<file path="src/rtl/step_counter_pkg.sv">
// ============================================================================
// Module  : step_counter_pkg
// Purpose : Shared encodings for the step counter and its adder.
//           MODE_* values are stored in the mode register.
//           DIR_* values are carried on the up/down direction input.
// Ports   : none (package)
// Revision: 1.0  initial release
// ============================================================================
`default_nettype none

package step_counter_pkg;

   localparam logic MODE_WRAP = 1'b0;
   localparam logic MODE_SAT  = 1'b1;
   localparam logic DIR_UP    = 1'b1;
   localparam logic DIR_DN    = 1'b0;

   // Per-edge action chosen by the priority mux; reset is handled separately.
   typedef enum logic [1:0] {
      ACT_HOLD  = 2'd0,
      ACT_LOAD  = 2'd1,
      ACT_COUNT = 2'd2
   } act_e;

endpackage

`default_nettype wire

</file>
<file path="src/rtl/step_counter_step_adder.sv">
// ============================================================================
// Module  : step_adder
// Purpose : Combinational WIDTH-bit adder/subtractor. It replaces the fixed +1
//           incrementer with a parametrised step.
// Ports   : a    in  WIDTH  first operand
//           b    in  WIDTH  second operand (unsigned magnitude)
//           sub  in  1      1 = a-b, 0 = a+b
//           s    out WIDTH  result modulo 2^WIDTH
//           cb   out 1      carry out (add) or borrow out (subtract)
// Revision: 1.0  initial release
// ============================================================================
`default_nettype none

module step_adder #(
   parameter int WIDTH = 8
) (
   input  logic [WIDTH-1:0] a,
   input  logic [WIDTH-1:0] b,
   input  logic             sub,
   output logic [WIDTH-1:0] s,
   output logic             cb
);

   logic [WIDTH:0] ext;

   // The result is computed one bit wider. The extra MSB is the carry for an add.
   // For a subtract it is the borrow, because the zero-extended difference wraps negative.
   always_comb begin
      if (sub) begin
         ext = {1'b0, a} - {1'b0, b};
      end else begin
         ext = {1'b0, a} + {1'b0, b};
      end
   end

   assign s  = ext[WIDTH-1:0];
   assign cb = ext[WIDTH];

endmodule

`default_nettype wire

</file>
<file path="src/rtl/step_counter.sv">
// ============================================================================
// Module  : step_counter
// Purpose : Registered up/down counter with programmable step, synchronous
//           load, wrap/saturate mode register, OVF/UNF pulses and terminal count.
// Ports   : clk     in  1      rising-edge clock
//           rst_n   in  1      synchronous reset, active-low
//           en      in  1      count enable
//           up      in  1      direction (1 up, 0 down)
//           step    in  WIDTH  step magnitude
//           load    in  1      load d (overrides en)
//           d       in  WIDTH  load value
//           sat_wr  in  1      write sat_in into mode register
//           sat_in  in  1      new mode (0 wrap, 1 saturate)
//           tc_val  in  WIDTH  terminal-count compare value
//           q       out WIDTH  current count
//           ovf     out 1      pulse: up step passed all-ones
//           unf     out 1      pulse: down step passed zero
//           tc      out 1      q == tc_val (registered with q)
//           sat     out 1      current mode
// Revision: 1.0  initial release
// ============================================================================
`default_nettype none

module step_counter
   import step_counter_pkg::*;
#(
   parameter int               WIDTH   = 8,
   parameter logic [WIDTH-1:0] RST_VAL = '0,
   parameter logic             SAT_DEF = 1'b0
) (
   input  logic             clk,
   input  logic             rst_n,
   input  logic             en,
   input  logic             up,
   input  logic [WIDTH-1:0] step,
   input  logic             load,
   input  logic [WIDTH-1:0] d,
   input  logic             sat_wr,
   input  logic             sat_in,
   input  logic [WIDTH-1:0] tc_val,
   output logic [WIDTH-1:0] q,
   output logic             ovf,
   output logic             unf,
   output logic             tc,
   output logic             sat
);

   logic [WIDTH-1:0] sum;
   logic             cb;
   act_e             act;
   logic [WIDTH-1:0] q_next;
   logic             ovf_next;
   logic             unf_next;

   step_adder #(.WIDTH(WIDTH)) u_adder (
      .a   (q),
      .b   (step),
      .sub (up == DIR_DN),
      .s   (sum),
      .cb  (cb)
   );

   // Load has priority over counting.
   always_comb begin
      if (load) begin
         act = ACT_LOAD;
      end else if (en) begin
         act = ACT_COUNT;
      end else begin
         act = ACT_HOLD;
      end
   end

   // The clamp uses the mode register as it is before this edge.
   // A mode write in the same cycle therefore takes effect from the next edge.
   always_comb begin
      q_next   = q;
      ovf_next = 1'b0;
      unf_next = 1'b0;
      case (act)
         ACT_LOAD: q_next = d;
         ACT_COUNT: begin
            if (cb) begin
               if (up == DIR_UP) begin
                  ovf_next = 1'b1;
               end else begin
                  unf_next = 1'b1;
               end
               if (sat == MODE_SAT) begin
                  q_next = (up == DIR_UP) ? {WIDTH{1'b1}} : {WIDTH{1'b0}};
               end else begin
                  q_next = sum;
               end
            end else begin
               q_next = sum;
            end
         end
         default: q_next = q;
      endcase
   end

   always_ff @(posedge clk) begin
      if (!rst_n) begin
         q   <= RST_VAL;
         ovf <= 1'b0;
         unf <= 1'b0;
         tc  <= (RST_VAL == tc_val);
         sat <= SAT_DEF;
      end else begin
         q   <= q_next;
         ovf <= ovf_next;
         unf <= unf_next;
         tc  <= (q_next == tc_val);
         if (sat_wr) begin
            sat <= sat_in;
         end
      end
   end

endmodule

`default_nettype wire

</file>
<file path="config.mk">
export PLATFORM = asap7
export DESIGN_NAME = step_counter
export DESIGN_NICKNAME = d
export VERILOG_FILES = /design/src/rtl/step_counter_pkg.sv /design/src/rtl/step_counter_step_adder.sv /design/src/rtl/step_counter.sv
export SDC_FILE = /design/constraint.sdc
export NUM_CORES = 1
export LEC_CHECK = 0
export BUFFER_PORTS_ARGS = -buffer_cell BUFx2_ASAP7_75t_R
export CAP_MARGIN = 20
export CORE_ASPECT_RATIO = 1.75
export CORE_MARGIN = 2
export CORE_UTILIZATION = 48
export CORNER = BC
export CTS_CLUSTER_DIAMETER = 15
export DETAILED_ROUTE_END_ITERATION = 10
export PLACE_DENSITY = 0.75
export SLEW_MARGIN = 20
export SYNTH_ARGS = -nofsm -noshare
export SYNTH_HDL_FRONTEND = slang
export SYNTH_HIERARCHICAL = 1
export SYNTH_MINIMUM_KEEP_SIZE = 0
export SYNTH_SLANG_ARGS = --single-unit
</file>
<file path="constraint.sdc">
# times in ps, capacitances in fF
create_clock -name clk -period 390 [get_ports clk]
set_input_delay 58.5 -clock clk [delete_from_list [all_inputs] [get_ports clk]]
set_output_delay 58.5 -clock clk [all_outputs]
set_load 1 [all_outputs]
</file>
==> results of run 1 <==
cell usage after synthesis (all sizes together):
cell type,instances
AO221,11
OA21,18
BUF,5
AND2,17
AND4,4
AO21,4
AND3,1
INV,23
MAJ,5
OA221,1
OR3,6
OR2,3
AO22,1
FA,2
XNOR2,23
NOR2,10
OAI21,2
OR4,3
OA211,4
DFFHQN,12
NAND2,2
AND5,1
XOR2,2
NOR3,1
cells by family (layout without fill, tap and decap cells):
kind of cell / after synthesis / in the layout / synth area share
xor+xnor: 25 / 25 / 0.206
fa+ha+maj: 7 / 7 / 0.0534
buf+inv: 28 / 84 / 0.0849
flops: 12 / 12 / 0.176
compound gates: 41 / 41 / 0.247
simple gates: 48 / 48 / 0.234
layer usage:
layer	up-vias	GRT usage	wire (um)
M6	0	0	0
M2	831	0.0881	152
M3	63	0.113	237
M5	0	0.0215	29
M1	655	-	-
M4	21	0.0162	28
M7	-	0	0
worst max-delay path: stages:
cell and delay (ps):
BUFx3 13, INVx5 6, INVx4 5, AND2x4 13, XNOR2x2 26, FAx1 15, INVx1 16, AO22x2 24
AO221x1 20, AND4x2 15, AO21x1 15, OR3x1 23, XNOR2x1 17, INVx2 15, OA21x2 20, OA21x2 16
AO221x2 28, XNOR2x1 11, AND5x1 30, AO21x2 15
what timing repair did:
item,CTS,global route
endpoints found under the hold margin,0,0
resized for setup,0,1
endpoints found under the setup margin,0,1
setup buffers,0,1
hold buffers,0,0
through the flow:
step           instance area, um^2  utilization  power [mW]
3_5_place_dp                  25.6        0.658       0.184
3_3_place_gp                  25.6        0.658       0.183
4_1_cts                       26.0        0.667       0.216
6_report                      26.1        0.670       0.216
2_1_floorplan                 20.2            -       0.159
5_1_grt                       26.1        0.670       0.224
state kept, by name, indices dropped and copies added (netlist names):
name and cells:
unf 1, q 8, ovf 1, tc 1, sat 1
cell usage in the layout, fill, tap and decap left out, types with 4 or more instances in the layout:
cell type,instances
OA211x2,4
XNOR2x2,17
AND2x2,16
MAJx2,5
INVx1,18
DFFHQNx1,12
XNOR2x1,6
OR3x1,4
AO221x1,8
BUFx2,44
BUFx3,15
NOR2x1,9
OA21x2,18
power by group:
part	total, mW	leakage, nW	switching, mW	internal, mW
Clock	0.0331	0.217	0.0166	0.0165
Sequential	0.0542	1.94	0.00338	0.0508
Combinational	0.129	15.4	0.0503	0.0788
how the worst max path moves through the flow:
stage / start / endpoint / slack [ps] / cells after the start
global route: up / tc / -0.3 / 20
global placement: up / tc / -30 / 20
CTS: up / tc / 5 / 20
detailed placement: up / tc / -33 / 20
finish: up / tc / 9 / 20
floorplan: up / tc / -4 / 19
layout make-up:
class	count	area [um^2]	area share
Multi-Input combinational cell	121	14.8	0.568
Timing Repair Buffer	57	4.45	0.171
Inverter	23	1.22	0.0470
Clock buffer	4	0.335	0.0129
Tap cell	60	1.75	0.0671
Sequential cell	12	3.50	0.134
==> results by group, run 1 <==
Status
  • Status: complete, no violations

Setup path
  • Worst r2r path cells: 18
  • Crit path kind: input port to register
  • Setup crit end kind: register
  • Reg-to-Reg Start: q[0]
  • CP Data Required Time: 414 ps
  • FF-to-FF setup slack: 17 ps
  • Kind of start point of the critical path: input port
  • Reg2reg end: tc
  • CP max FO: 8
  • CP Data Arrival Time: 405 ps

STA
  • Clock period minus worst slack: 381 ps
  • Worst Tran Pin Value: 70.3 ps
  • Relative slew slack: 0.780
  • Final critical-path share of the clock period: 0.976
  • Finish-stage setup viols: 0
  • Clock Skew: 2.90 ps
  • Final Hold Viols: 0
  • Setup tns final: 0 ps
  • Fmax: 2.63 GHz
  • Max Slew Vio Count: 0
  • Hold WS: 48.9 ps
  • Final worst slack: 9.33 ps

Synthesis
  • Post-Syn Nets: 194
  • Post-synth top area share: 0.176
  • Avg Cell Area, Syn: 0.124 um^2
  • Syn. warnings: 33
  • Mapped Area: 19.9 um^2
  • Seq cells post-synth: 12
  • Sequential cell area fraction in the yosys report: 0.176
  • Area contributors post-synth: DFFHQNx1, XNOR2x2, OA21x2
  • Cells after Synth: 161
  • Count of different cell masters after synthesis: 37
  • Area leader, netlist: DFFHQNx1

CTS
  • Total CTS buffers: 3
  • CTS Buffer Depth: 2
  • CTS tree: done
  • Clock root buffer: BUFx2
  • CTS H-tree depth: 1
  • CTS clk-pin slew, worst paths: 17 ps
  • CTS Sinks: 12
  • Worst skew pair latency: 31 ps

Worst hold path
  • Worst hold stages: 2
  • Min-delay src: sat_wr
  • Hold Path Sink: sat
  • Min-Delay Path Class: input port to register

Power and ir drop
  • PwrDens: 8300 nW/um^2
  • Worst vdd ir: 3740 uV
  • Static leakage: 17.6 nW

Floorplan
  • Num rows: 30
  • Chip height: 12.5 um
  • # IOs: 43
  • Die ar.: 111 um^2
  • Initial Utilization: 0.512
  • Core footprint: 38.9 um^2
  • Die Width: 8.87 um

Routing
  • Drt initial violations: 37
  • Vias per inst: 5.67
  • Detailed Routing Iterations Pass 1: 3
  • WL per Instance: 1.61 um
  • DR vias: 1570
  • Post-Route WL: 447 um
  • Antenna Nets Post-Route: 0
  • DRC: 0

Layout
  • Fraction of layout cells with a size suffix above 1: 0.664
  • Area grow syn2layout: 30.8%
  • Total Nets Final: 251
  • Diode count: 0
  • FILL cells: 209
  • Non-Filler Instances: 277

Global route
  • Global-route wire length before repair: 717 um
  • Total track usage: 0.0496
  • Pin count of the biggest net entering global routing: 18
  • GRT overflow: 0
  • Number of global-route vias before repair: 1598

Placed design
  • GPL Wtd Cong: 0.522
  • Placed Cells incl. Taps: 272
  • PortBufs: 42
  • Detailed placement HPWL: 403 um
  • Place WS: -33.5 ps

Job
  • Max Cap Viol: 0
Power figures use the tool's default switching activity.
==> run 2: changes to the inputs <==
==> constraint.sdc (replaced) <==
# times in ps, capacitances in fF
create_clock -name clk -period 390 [get_ports clk]
set_input_delay 19.5 -clock clk [delete_from_list [all_inputs] [get_ports clk]]
set_output_delay 19.5 -clock clk [all_outputs]
set_load 1 [all_outputs]
==> run 2 against run 1 <==
Final area shrank 4.3%. Non-clock buffer count fell by 10. Critical path depth decreased by 2. First-iteration DRC count grew 19%.
==> results by group, run 2 (synthesis gave the netlist of run 1 again) <==
Status
  • Status: complete, no violations (unchanged)

Global route
  • Pin count of the biggest net entering global routing: 18 (unchanged)
  • Global-route wire length before repair: 707 um (was 717 um)
  • Number of global-route vias before repair: 1579 (was 1598)
  • GRT overflow: 0 (unchanged)
  • Total track usage: 0.0497 (was 0.0496)

Setup path
  • CP Data Required Time: 414 ps (about the same)
  • CP max FO: 8 (unchanged)
  • Setup crit end kind: register (unchanged)
  • Crit path kind: register to register (was input port to register)
  • CP Data Arrival Time: 400 ps (was 405 ps)
  • Worst r2r path cells: 18 (unchanged)
  • Kind of start point of the critical path: register (was input port)

Layout
  • Area grow syn2layout: 25.2% (was 30.8%)
  • Register bank with the most flops: q (unchanged)
  • Max FFs per register: 8 (unchanged)
  • Diode count: 0 (unchanged)
  • Fraction of layout cells with a size suffix above 1: 0.638 (was 0.664)
  • Most common cell after layout, fill and taps aside: BUFx2 (unchanged)
  • Fin util: 0.641 (was 0.670)
  • Total Nets Final: 241 (was 251)
  • Commonest cells after routing, fill and taps aside: BUFx2, INVx1, OA21x2 (unchanged)

Placed design
  • Detailed placement HPWL: 401 um (was 403 um)
  • GPL Wtd Cong: 0.537 (was 0.522)
  • PortBufs: 42 (unchanged)

Power and ir drop
  • Logic pwr share: 0.582 (was 0.597)
  • Reg power frac: 0.259 (was 0.250)
  • Int Pwr: 0.140 mW (was 0.146 mW)
  • Clk network pwr share: 0.159 (was 0.153)
  • Net Sw Frac: 0.330 (was 0.325)
  • PwrDens: 8370 nW/um^2 (was 8300 nW/um^2)
  • Worst vdd ir: 3020 uV (was 3740 uV)
  • Psw: 0.0690 mW (was 0.0702 mW)
  • Static leakage: 16.6 nW (was 17.6 nW)

Routing
  • Antenna Nets Post-Route: 0 (unchanged)
  • Post-Route WL: 457 um (was 447 um)
  • Drt initial violations: 44 (was 37)
  • Vias per inst: 5.89 (was 5.67)
  • DRC: 0 (unchanged)
  • DR vias: 1572 (was 1570)
  • Detailed Routing Iterations Pass 1: 3 (unchanged)
  • WL per Instance: 1.71 um (was 1.61 um)

CTS
  • Worst skew pair latency: 31 ps (about the same)
  • CTS clk-pin slew, worst paths: 18 ps (was 17 ps)
  • CTS tree: done (unchanged)
  • CTS Sinks: 12 (unchanged)
  • Clock root buffer: BUFx2 (unchanged)
  • CTS Buffer Depth: 2 (unchanged)
  • Post-CTS sizing: 0 (unchanged)
  • CTS H-tree depth: 1 (unchanged)
  • Total CTS buffers: 3 (unchanged)

Floorplan
  • Core footprint: 38.9 um^2 (unchanged)
  • Die ar.: 111 um^2 (unchanged)
  • # IOs: 43 (unchanged)
  • Num rows: 30 (unchanged)
  • Initial Utilization: 0.512 (unchanged)
  • Die Width: 8.87 um (unchanged)
  • Chip height: 12.5 um (unchanged)

STA
  • Clock period minus worst slack: 376 ps (was 381 ps)
  • Final critical-path share of the clock period: 0.965 (was 0.976)
  • Final Hold Viols: 0 (unchanged)
  • Max Slew Vio Count: 0 (unchanged)
  • Worst Tran Pin Value: 68.1 ps (was 70.3 ps)
  • Fmax: 2.66 GHz (was 2.63 GHz)
  • Finish-stage setup viols: 0 (unchanged)
  • Relative slew slack: 0.787 (was 0.780)
  • Unrepaired setup endpoints after global routing: no
  • Clock Skew: 2.19 ps (was 2.90 ps)
  • Hold WS: 8.89 ps (was 48.9 ps)

Worst hold path
  • Worst hold stages: 2 (unchanged)
  • Min-Delay Path Class: input port to register (unchanged)

Job
  • Max Cap Viol: 0 (unchanged)
-- run 2: area by class of cell --
| cell class | instances | area, um^2 |
|---|---|---|
| clock buffers | 4 | 0.335 |
| fillers | 249 | 14.0 |
| inverters | 23 | 1.14 |
| multi-input cells | 121 | 14.7 |
| flip-flops and latches | 12 | 3.50 |
| well taps | 60 | 1.75 |
| repair buffers | 47 | 3.50 |
-- run 2: timing repair --
action | in CTS | in global routing
setup endpoints to repair | 0 | 1
hold endpoints to repair | 0 | 0
hold buffers | 0 | 0
setup buffers | 0 | 1
-- run 2: per-stage QoR --
step	cells	setup TNS, ps	setup slack [ps]	power (mW)	cell area, um^2
2_1_floorplan	161	0	3.74	0.158	20.0
3_3_place_gp	262	-2.37	-2.37	0.176	24.5
3_5_place_dp	262	-6.34	-6.34	0.177	24.5
4_1_cts	266	0	11.0	0.210	24.9
5_1_grt	267	0	0.792	0.216	25.0
6_report	267	0	13.7	0.209	25.0
-- run 2: power groups by stage --
stage               sequential (mW)  clock [mW]  combinational, mW
global placement             0.0558           0              0.120
floorplan                    0.0545           0              0.103
CTS                          0.0542      0.0337              0.122
global route                 0.0542      0.0352              0.127
detailed placement           0.0557           0              0.122
finish                       0.0542      0.0332              0.122
-- run 2: worst paths after layout --
path / from / to / slack (ps)
worst min-delay path: sat_wr / sat / 9
worst max-delay path: q[0] / tc / 14
worst max register to register: q[0] / tc / 14
worst min register to register: q[2] / q[2] / 71
-- run 2: routing by layer --
| metal | GRT usage | vias up | wire [um] |
|---|---|---|---|
| M7 | 0 | - | 0 |
| M6 | 0 | 0 | 0 |
| M5 | 0.0226 | 0 | 29 |
| M4 | 0.0195 | 25 | 37 |
| M3 | 0.120 | 70 | 247 |
| M2 | 0.0764 | 842 | 142 |
| M1 | - | 635 | - |
-- run 2: worst max-delay path, stage by stage, from the launching register on --
cell and delay, ps:
DFFHQNx1 40, INVx1 15, INVx1 9, NAND2x1 11, FAx1 14, INVx1 18
AO22x1 23, AO221x1 20, AND4x2 28, AO21x1 14, OR3x1 14, XNOR2x1 22
INVx2 16, OA21x2 20, OA21x2 16, AO221x1 25, XNOR2x2 22, AND4x1 22
AO21x2 16
==> run 3: changes to the inputs <==
--- a/config.mk
+++ b/config.mk
@@ -5,11 +5,12 @@
 export SDC_FILE = /design/constraint.sdc
 export NUM_CORES = 1
 export LEC_CHECK = 0
-export BUFFER_PORTS_ARGS = -buffer_cell BUFx2_ASAP7_75t_R
+export ABC_AREA = 1
+export BUFFER_PORTS_ARGS = -buffer_cell BUFx4_ASAP7_75t_R
 export CAP_MARGIN = 20
 export CORE_ASPECT_RATIO = 1.75
 export CORE_MARGIN = 2
-export CORE_UTILIZATION = 48
+export CORE_UTILIZATION = 50
 export CORNER = BC
 export CTS_CLUSTER_DIAMETER = 15
 export DETAILED_ROUTE_END_ITERATION = 10
==> run 3 against run 2 <==
Synthesized cell count increased by 36%. Critical path type is now input port to register. Worst hold slack got worse by 0.37 ps. Global-route usage increased by 0.12 points. Sequential power decreased by 3%. Setup slack improved by 44 ps. Register-to-register slack improved by 45 ps.
==> results by group, run 3 <==
Setup path
  • CP max FO: 7 (was 8)
  • Reg-to-Reg Start: q[0] (unchanged)
  • Slowest cell delay on critical path: 41 ps (was 40 ps)
  • Setup crit end kind: register (unchanged)
  • CP Data Required Time: 411 ps (was 414 ps)
  • Kind of start point of the critical path: input port (was register)
  • Most used cell, CP: OAI21x1 (was INVx1)
  • FF-to-FF setup slack: 58 ps (was 14 ps)
  • Reg2reg end: tc (unchanged)
  • Crit path cell chain: BUFx4 -> INVx2 -> INVx2 -> OAI21x1 -> AO21x1 -> OA21x2 -> FAx1 -> NOR2x1 -> OAI21x1 -> OAI21x1 -> NAND2x2 -> AOI21x1 -> AOI21x1 -> XOR2x1 -> INVx2 -> OA21x2 -> OAI21x1 -> AND2x2 -> XOR2x1 -> NAND3x1 -> OAI21x1 (was INVx1 -> INVx1 -> NAND2x1 -> FAx1 -> INVx1 -> AO22x1 -> AO221x1 -> AND4x2 -> AO21x1 -> OR3x1 -> XNOR2x1 -> INVx2 -> OA21x2 -> OA21x2 -> AO221x1 -> XNOR2x2 -> AND4x1 -> AO21x2)
  • Slowest CP cell: XOR2x1 (was DFFHQNx1)
  • CP delay by family, top: compound AO/OA/AOI/OAI gates (unchanged)
  • CP Data Arrival Time: 353 ps (was 400 ps)
  • Crit path kind: input port to register (was register to register)
  • CP Launch Point: up (was q[0])
  • Worst r2r path cells: 18 (unchanged)
  • CP bufs+invs: 4 (unchanged)

Layout
  • FILL cells: 301 (was 249)
  • Register bank with the most flops: q (unchanged)
  • Final Instance Area: 30.5 um^2 (was 25.0 um^2)
  • Total Nets Final: 293 (was 241)
  • Commonest cells after routing, fill and taps aside: BUFx4, INVx1, OAI21x1, NOR2x1, AOI21x1 (was BUFx2, INVx1, OA21x2)
  • Fraction of layout cells with a size suffix above 1: 0.384 (was 0.638)
  • Most common cell after layout, fill and taps aside: BUFx4 (was BUFx2)
  • Diode count: 0 (unchanged)
  • Area grow syn2layout: 21.6% (was 25.2%)
  • Max FFs per register: 8 (unchanged)
  • Non-Filler Instances: 326 (was 267)

Floorplan
  • Die ar.: 125 um^2 (was 111 um^2)
  • Initial Utilization: 0.516 (was 0.512)
  • Chip height: 13.4 um (was 12.5 um)
  • Core footprint: 48.6 um^2 (was 38.9 um^2)
  • Die Width: 9.36 um (was 8.87 um)
  • # IOs: 43 (unchanged)
  • Num rows: 34 (was 30)

Synthesis
  • Count leader, synth: INVx1 (unchanged)
  • Dominant synthesized flop cell: DFFHQNx1 (unchanged)
  • Area contributors post-synth: DFFHQNx1, OAI21x1, AOI21x1 (was DFFHQNx1, XNOR2x2, OA21x2)
  • Syn. warnings: 33 (unchanged)
  • Post-synth top area share: 0.139 (was 0.176)
  • Mapped Area: 25.1 um^2 (was 19.9 um^2)
  • Avg Cell Area, Syn: 0.115 um^2 (was 0.124 um^2)
  • Sequential cell area fraction in the yosys report: 0.139 (was 0.176)
  • Count of different cell masters after synthesis: 36 (was 37)
  • Top post-synthesis cells by count: INVx1, NOR2x1, OAI21x1 (was INVx1, OA21x2, AND2x2, XNOR2x2, DFFHQNx1)
  • Cells after Synth: 219 (was 161)
  • Post-Syn Nets: 252 (was 194)
  • Async S/R FF share, synth: 0 (unchanged)
  • Area leader, netlist: DFFHQNx1 (unchanged)
  • Seq cells post-synth: 12 (unchanged)

Worst hold path
  • Min-Delay Path Class: input port to register (unchanged)
  • Hold Path Sink: ovf (was sat)
  • Worst hold stages: 2 (unchanged)
  • Min-delay src: up (was sat_wr)

Power and ir drop
  • Clk network pwr share: 0.117 (was 0.159)
  • Total power: 0.214 mW (was 0.209 mW)
  • Psw: 0.0910 mW (was 0.0690 mW)
  • PwrDens: 7010 nW/um^2 (was 8370 nW/um^2)
  • Int Pwr: 0.123 mW (was 0.140 mW)
  • Worst vdd ir: 2200 uV (was 3020 uV)
  • Logic pwr share: 0.636 (was 0.582)
  • Net Sw Frac: 0.426 (was 0.330)
  • Static leakage: 18.7 nW (was 16.6 nW)
  • Reg power frac: 0.247 (was 0.259)

CTS
  • Setup Buffers After CTS: 0 (unchanged)
  • CTS clk-pin slew, worst paths: 15 ps (was 18 ps)
  • CTS tree: done (unchanged)
  • Post-CTS sizing: 0 (unchanged)
  • Clock root buffer: BUFx2 (unchanged)
  • CTS H-tree depth: 1 (unchanged)
  • CTS Buffer Depth: 2 (unchanged)
  • Total CTS buffers: 3 (unchanged)
  • Worst skew pair latency: 30 ps (was 31 ps)
  • CTS Sinks: 12 (unchanged)
  • Hold_buf cts: 0 (unchanged)

Routing
  • Antenna Nets Post-Route: 0 (unchanged)
  • DR vias: 1735 (was 1572)
  • M2 WL: 139 um (was 142 um)
  • Highest metal used: M5 (unchanged)
  • Drt initial violations: 11 (was 44)
  • Post-Route WL: 500 um (was 457 um)
  • Detailed Routing Iterations Pass 1: 3 (unchanged)
  • WL per Instance: 1.53 um (was 1.71 um)
  • Vias per inst: 5.32 (was 5.89)
  • DRC: 0 (unchanged)
  • M3 WL: 293 um (was 247 um)
  • WL M4: 32 um (was 37 um)

STA
  • Setup tns final: 0 ps (unchanged)
  • Max Slew Vio Count: 0 (unchanged)
  • Clock Skew: 1.66 ps (was 2.19 ps)
  • Final critical-path share of the clock period: 0.851 (was 0.965)
  • Fmax: 3.01 GHz (was 2.66 GHz)
  • Final worst slack: 58.1 ps (was 13.7 ps)
  • Worst Tran Pin Value: 89.7 ps (was 68.1 ps)
  • Unrepaired setup endpoints after global routing: no (unchanged)
  • Final Hold Viols: 0 (unchanged)
  • Finish-stage setup viols: 0 (unchanged)
  • Relative slew slack: 0.720 (was 0.787)
  • Clock period minus worst slack: 332 ps (was 376 ps)

Placed design
  • Place WS: 22.7 ps (was -6.34 ps)
  • PortBufs: 42 (unchanged)
  • Area after DPL: 30.3 um^2 (was 24.5 um^2)
  • Detailed placement HPWL: 472 um (was 401 um)
  • Placed Cells incl. Taps: 323 (was 262)
  • GPL Wtd Cong: 0.537 (about the same)

Global route
  • Pin count of the biggest net entering global routing: 11 (was 18)
  • Total track usage: 0.0509 (was 0.0497)
  • Global-route wire length before repair: 835 um (was 707 um)
  • Number of global-route vias before repair: 1841 (was 1579)
  • GRT overflow: 0 (unchanged)

Status
  • Status: complete, no violations (unchanged)

Job
  • Max Cap Viol: 0 (unchanged)
-- run 3: worst max path at each step --
stage | depth (start not counted) | slack [ps] | endpoint
floorplan | 22 | 50 | tc
global placement | 21 | 27 | tc
finish | 21 | 58 | tc
CTS | 18 | 59 | tc
global route | 18 | 46 | tc
detailed placement | 21 | 23 | tc
-- run 3: logic make-up after synthesis --
logic type	count (synthesis)	share of synthesized area
compound gates	63	0.289
fa+ha+maj	2	0.0163
flops	12	0.139
xor+xnor	15	0.0982
buf+inv	53	0.137
simple gates	74	0.320
-- run 3: power groups by stage --
| stage | Sequential, mW | Combinational, mW | Clock (mW) |
|---|---|---|---|
| final | 0.0528 | 0.136 | 0.0251 |
| after global routing | 0.0529 | 0.142 | 0.0270 |
| after CTS | 0.0528 | 0.137 | 0.0255 |
| after detailed placement | 0.0544 | 0.136 | 0 |
| after global placement | 0.0544 | 0.136 | 0 |
| after floorplan | 0.0532 | 0.118 | 0 |
-- run 3: final cells by class --
| type | count | area, um^2 | share of cell area |
|---|---|---|---|
| Sequential cell | 12 | 3.50 | 0.115 |
| Tap cell | 68 | 1.98 | 0.0650 |
| Timing Repair Buffer | 43 | 4.37 | 0.143 |
| Clock buffer | 3 | 0.219 | 0.00717 |
| Inverter | 46 | 2.27 | 0.0746 |
| Multi-Input combinational cell | 154 | 18.2 | 0.595 |
-- run 3: routing by layer --
layer | vias to the layer above | GRT usage
M7 | - | 0
M6 | 0 | 0
M5 | 0 | 0.0256
M4 | 28 | 0.0119
M3 | 64 | 0.125
M2 | 887 | 0.0796
M1 | 756 | -
-- run 3: stage by stage --
stage,hold slack [ps],utilization
after global routing,7.16,0.628
after floorplan,19.6,-
final,8.51,0.628
after detailed placement,42.1,0.623
after global placement,42.0,0.623
after CTS,8.02,0.628
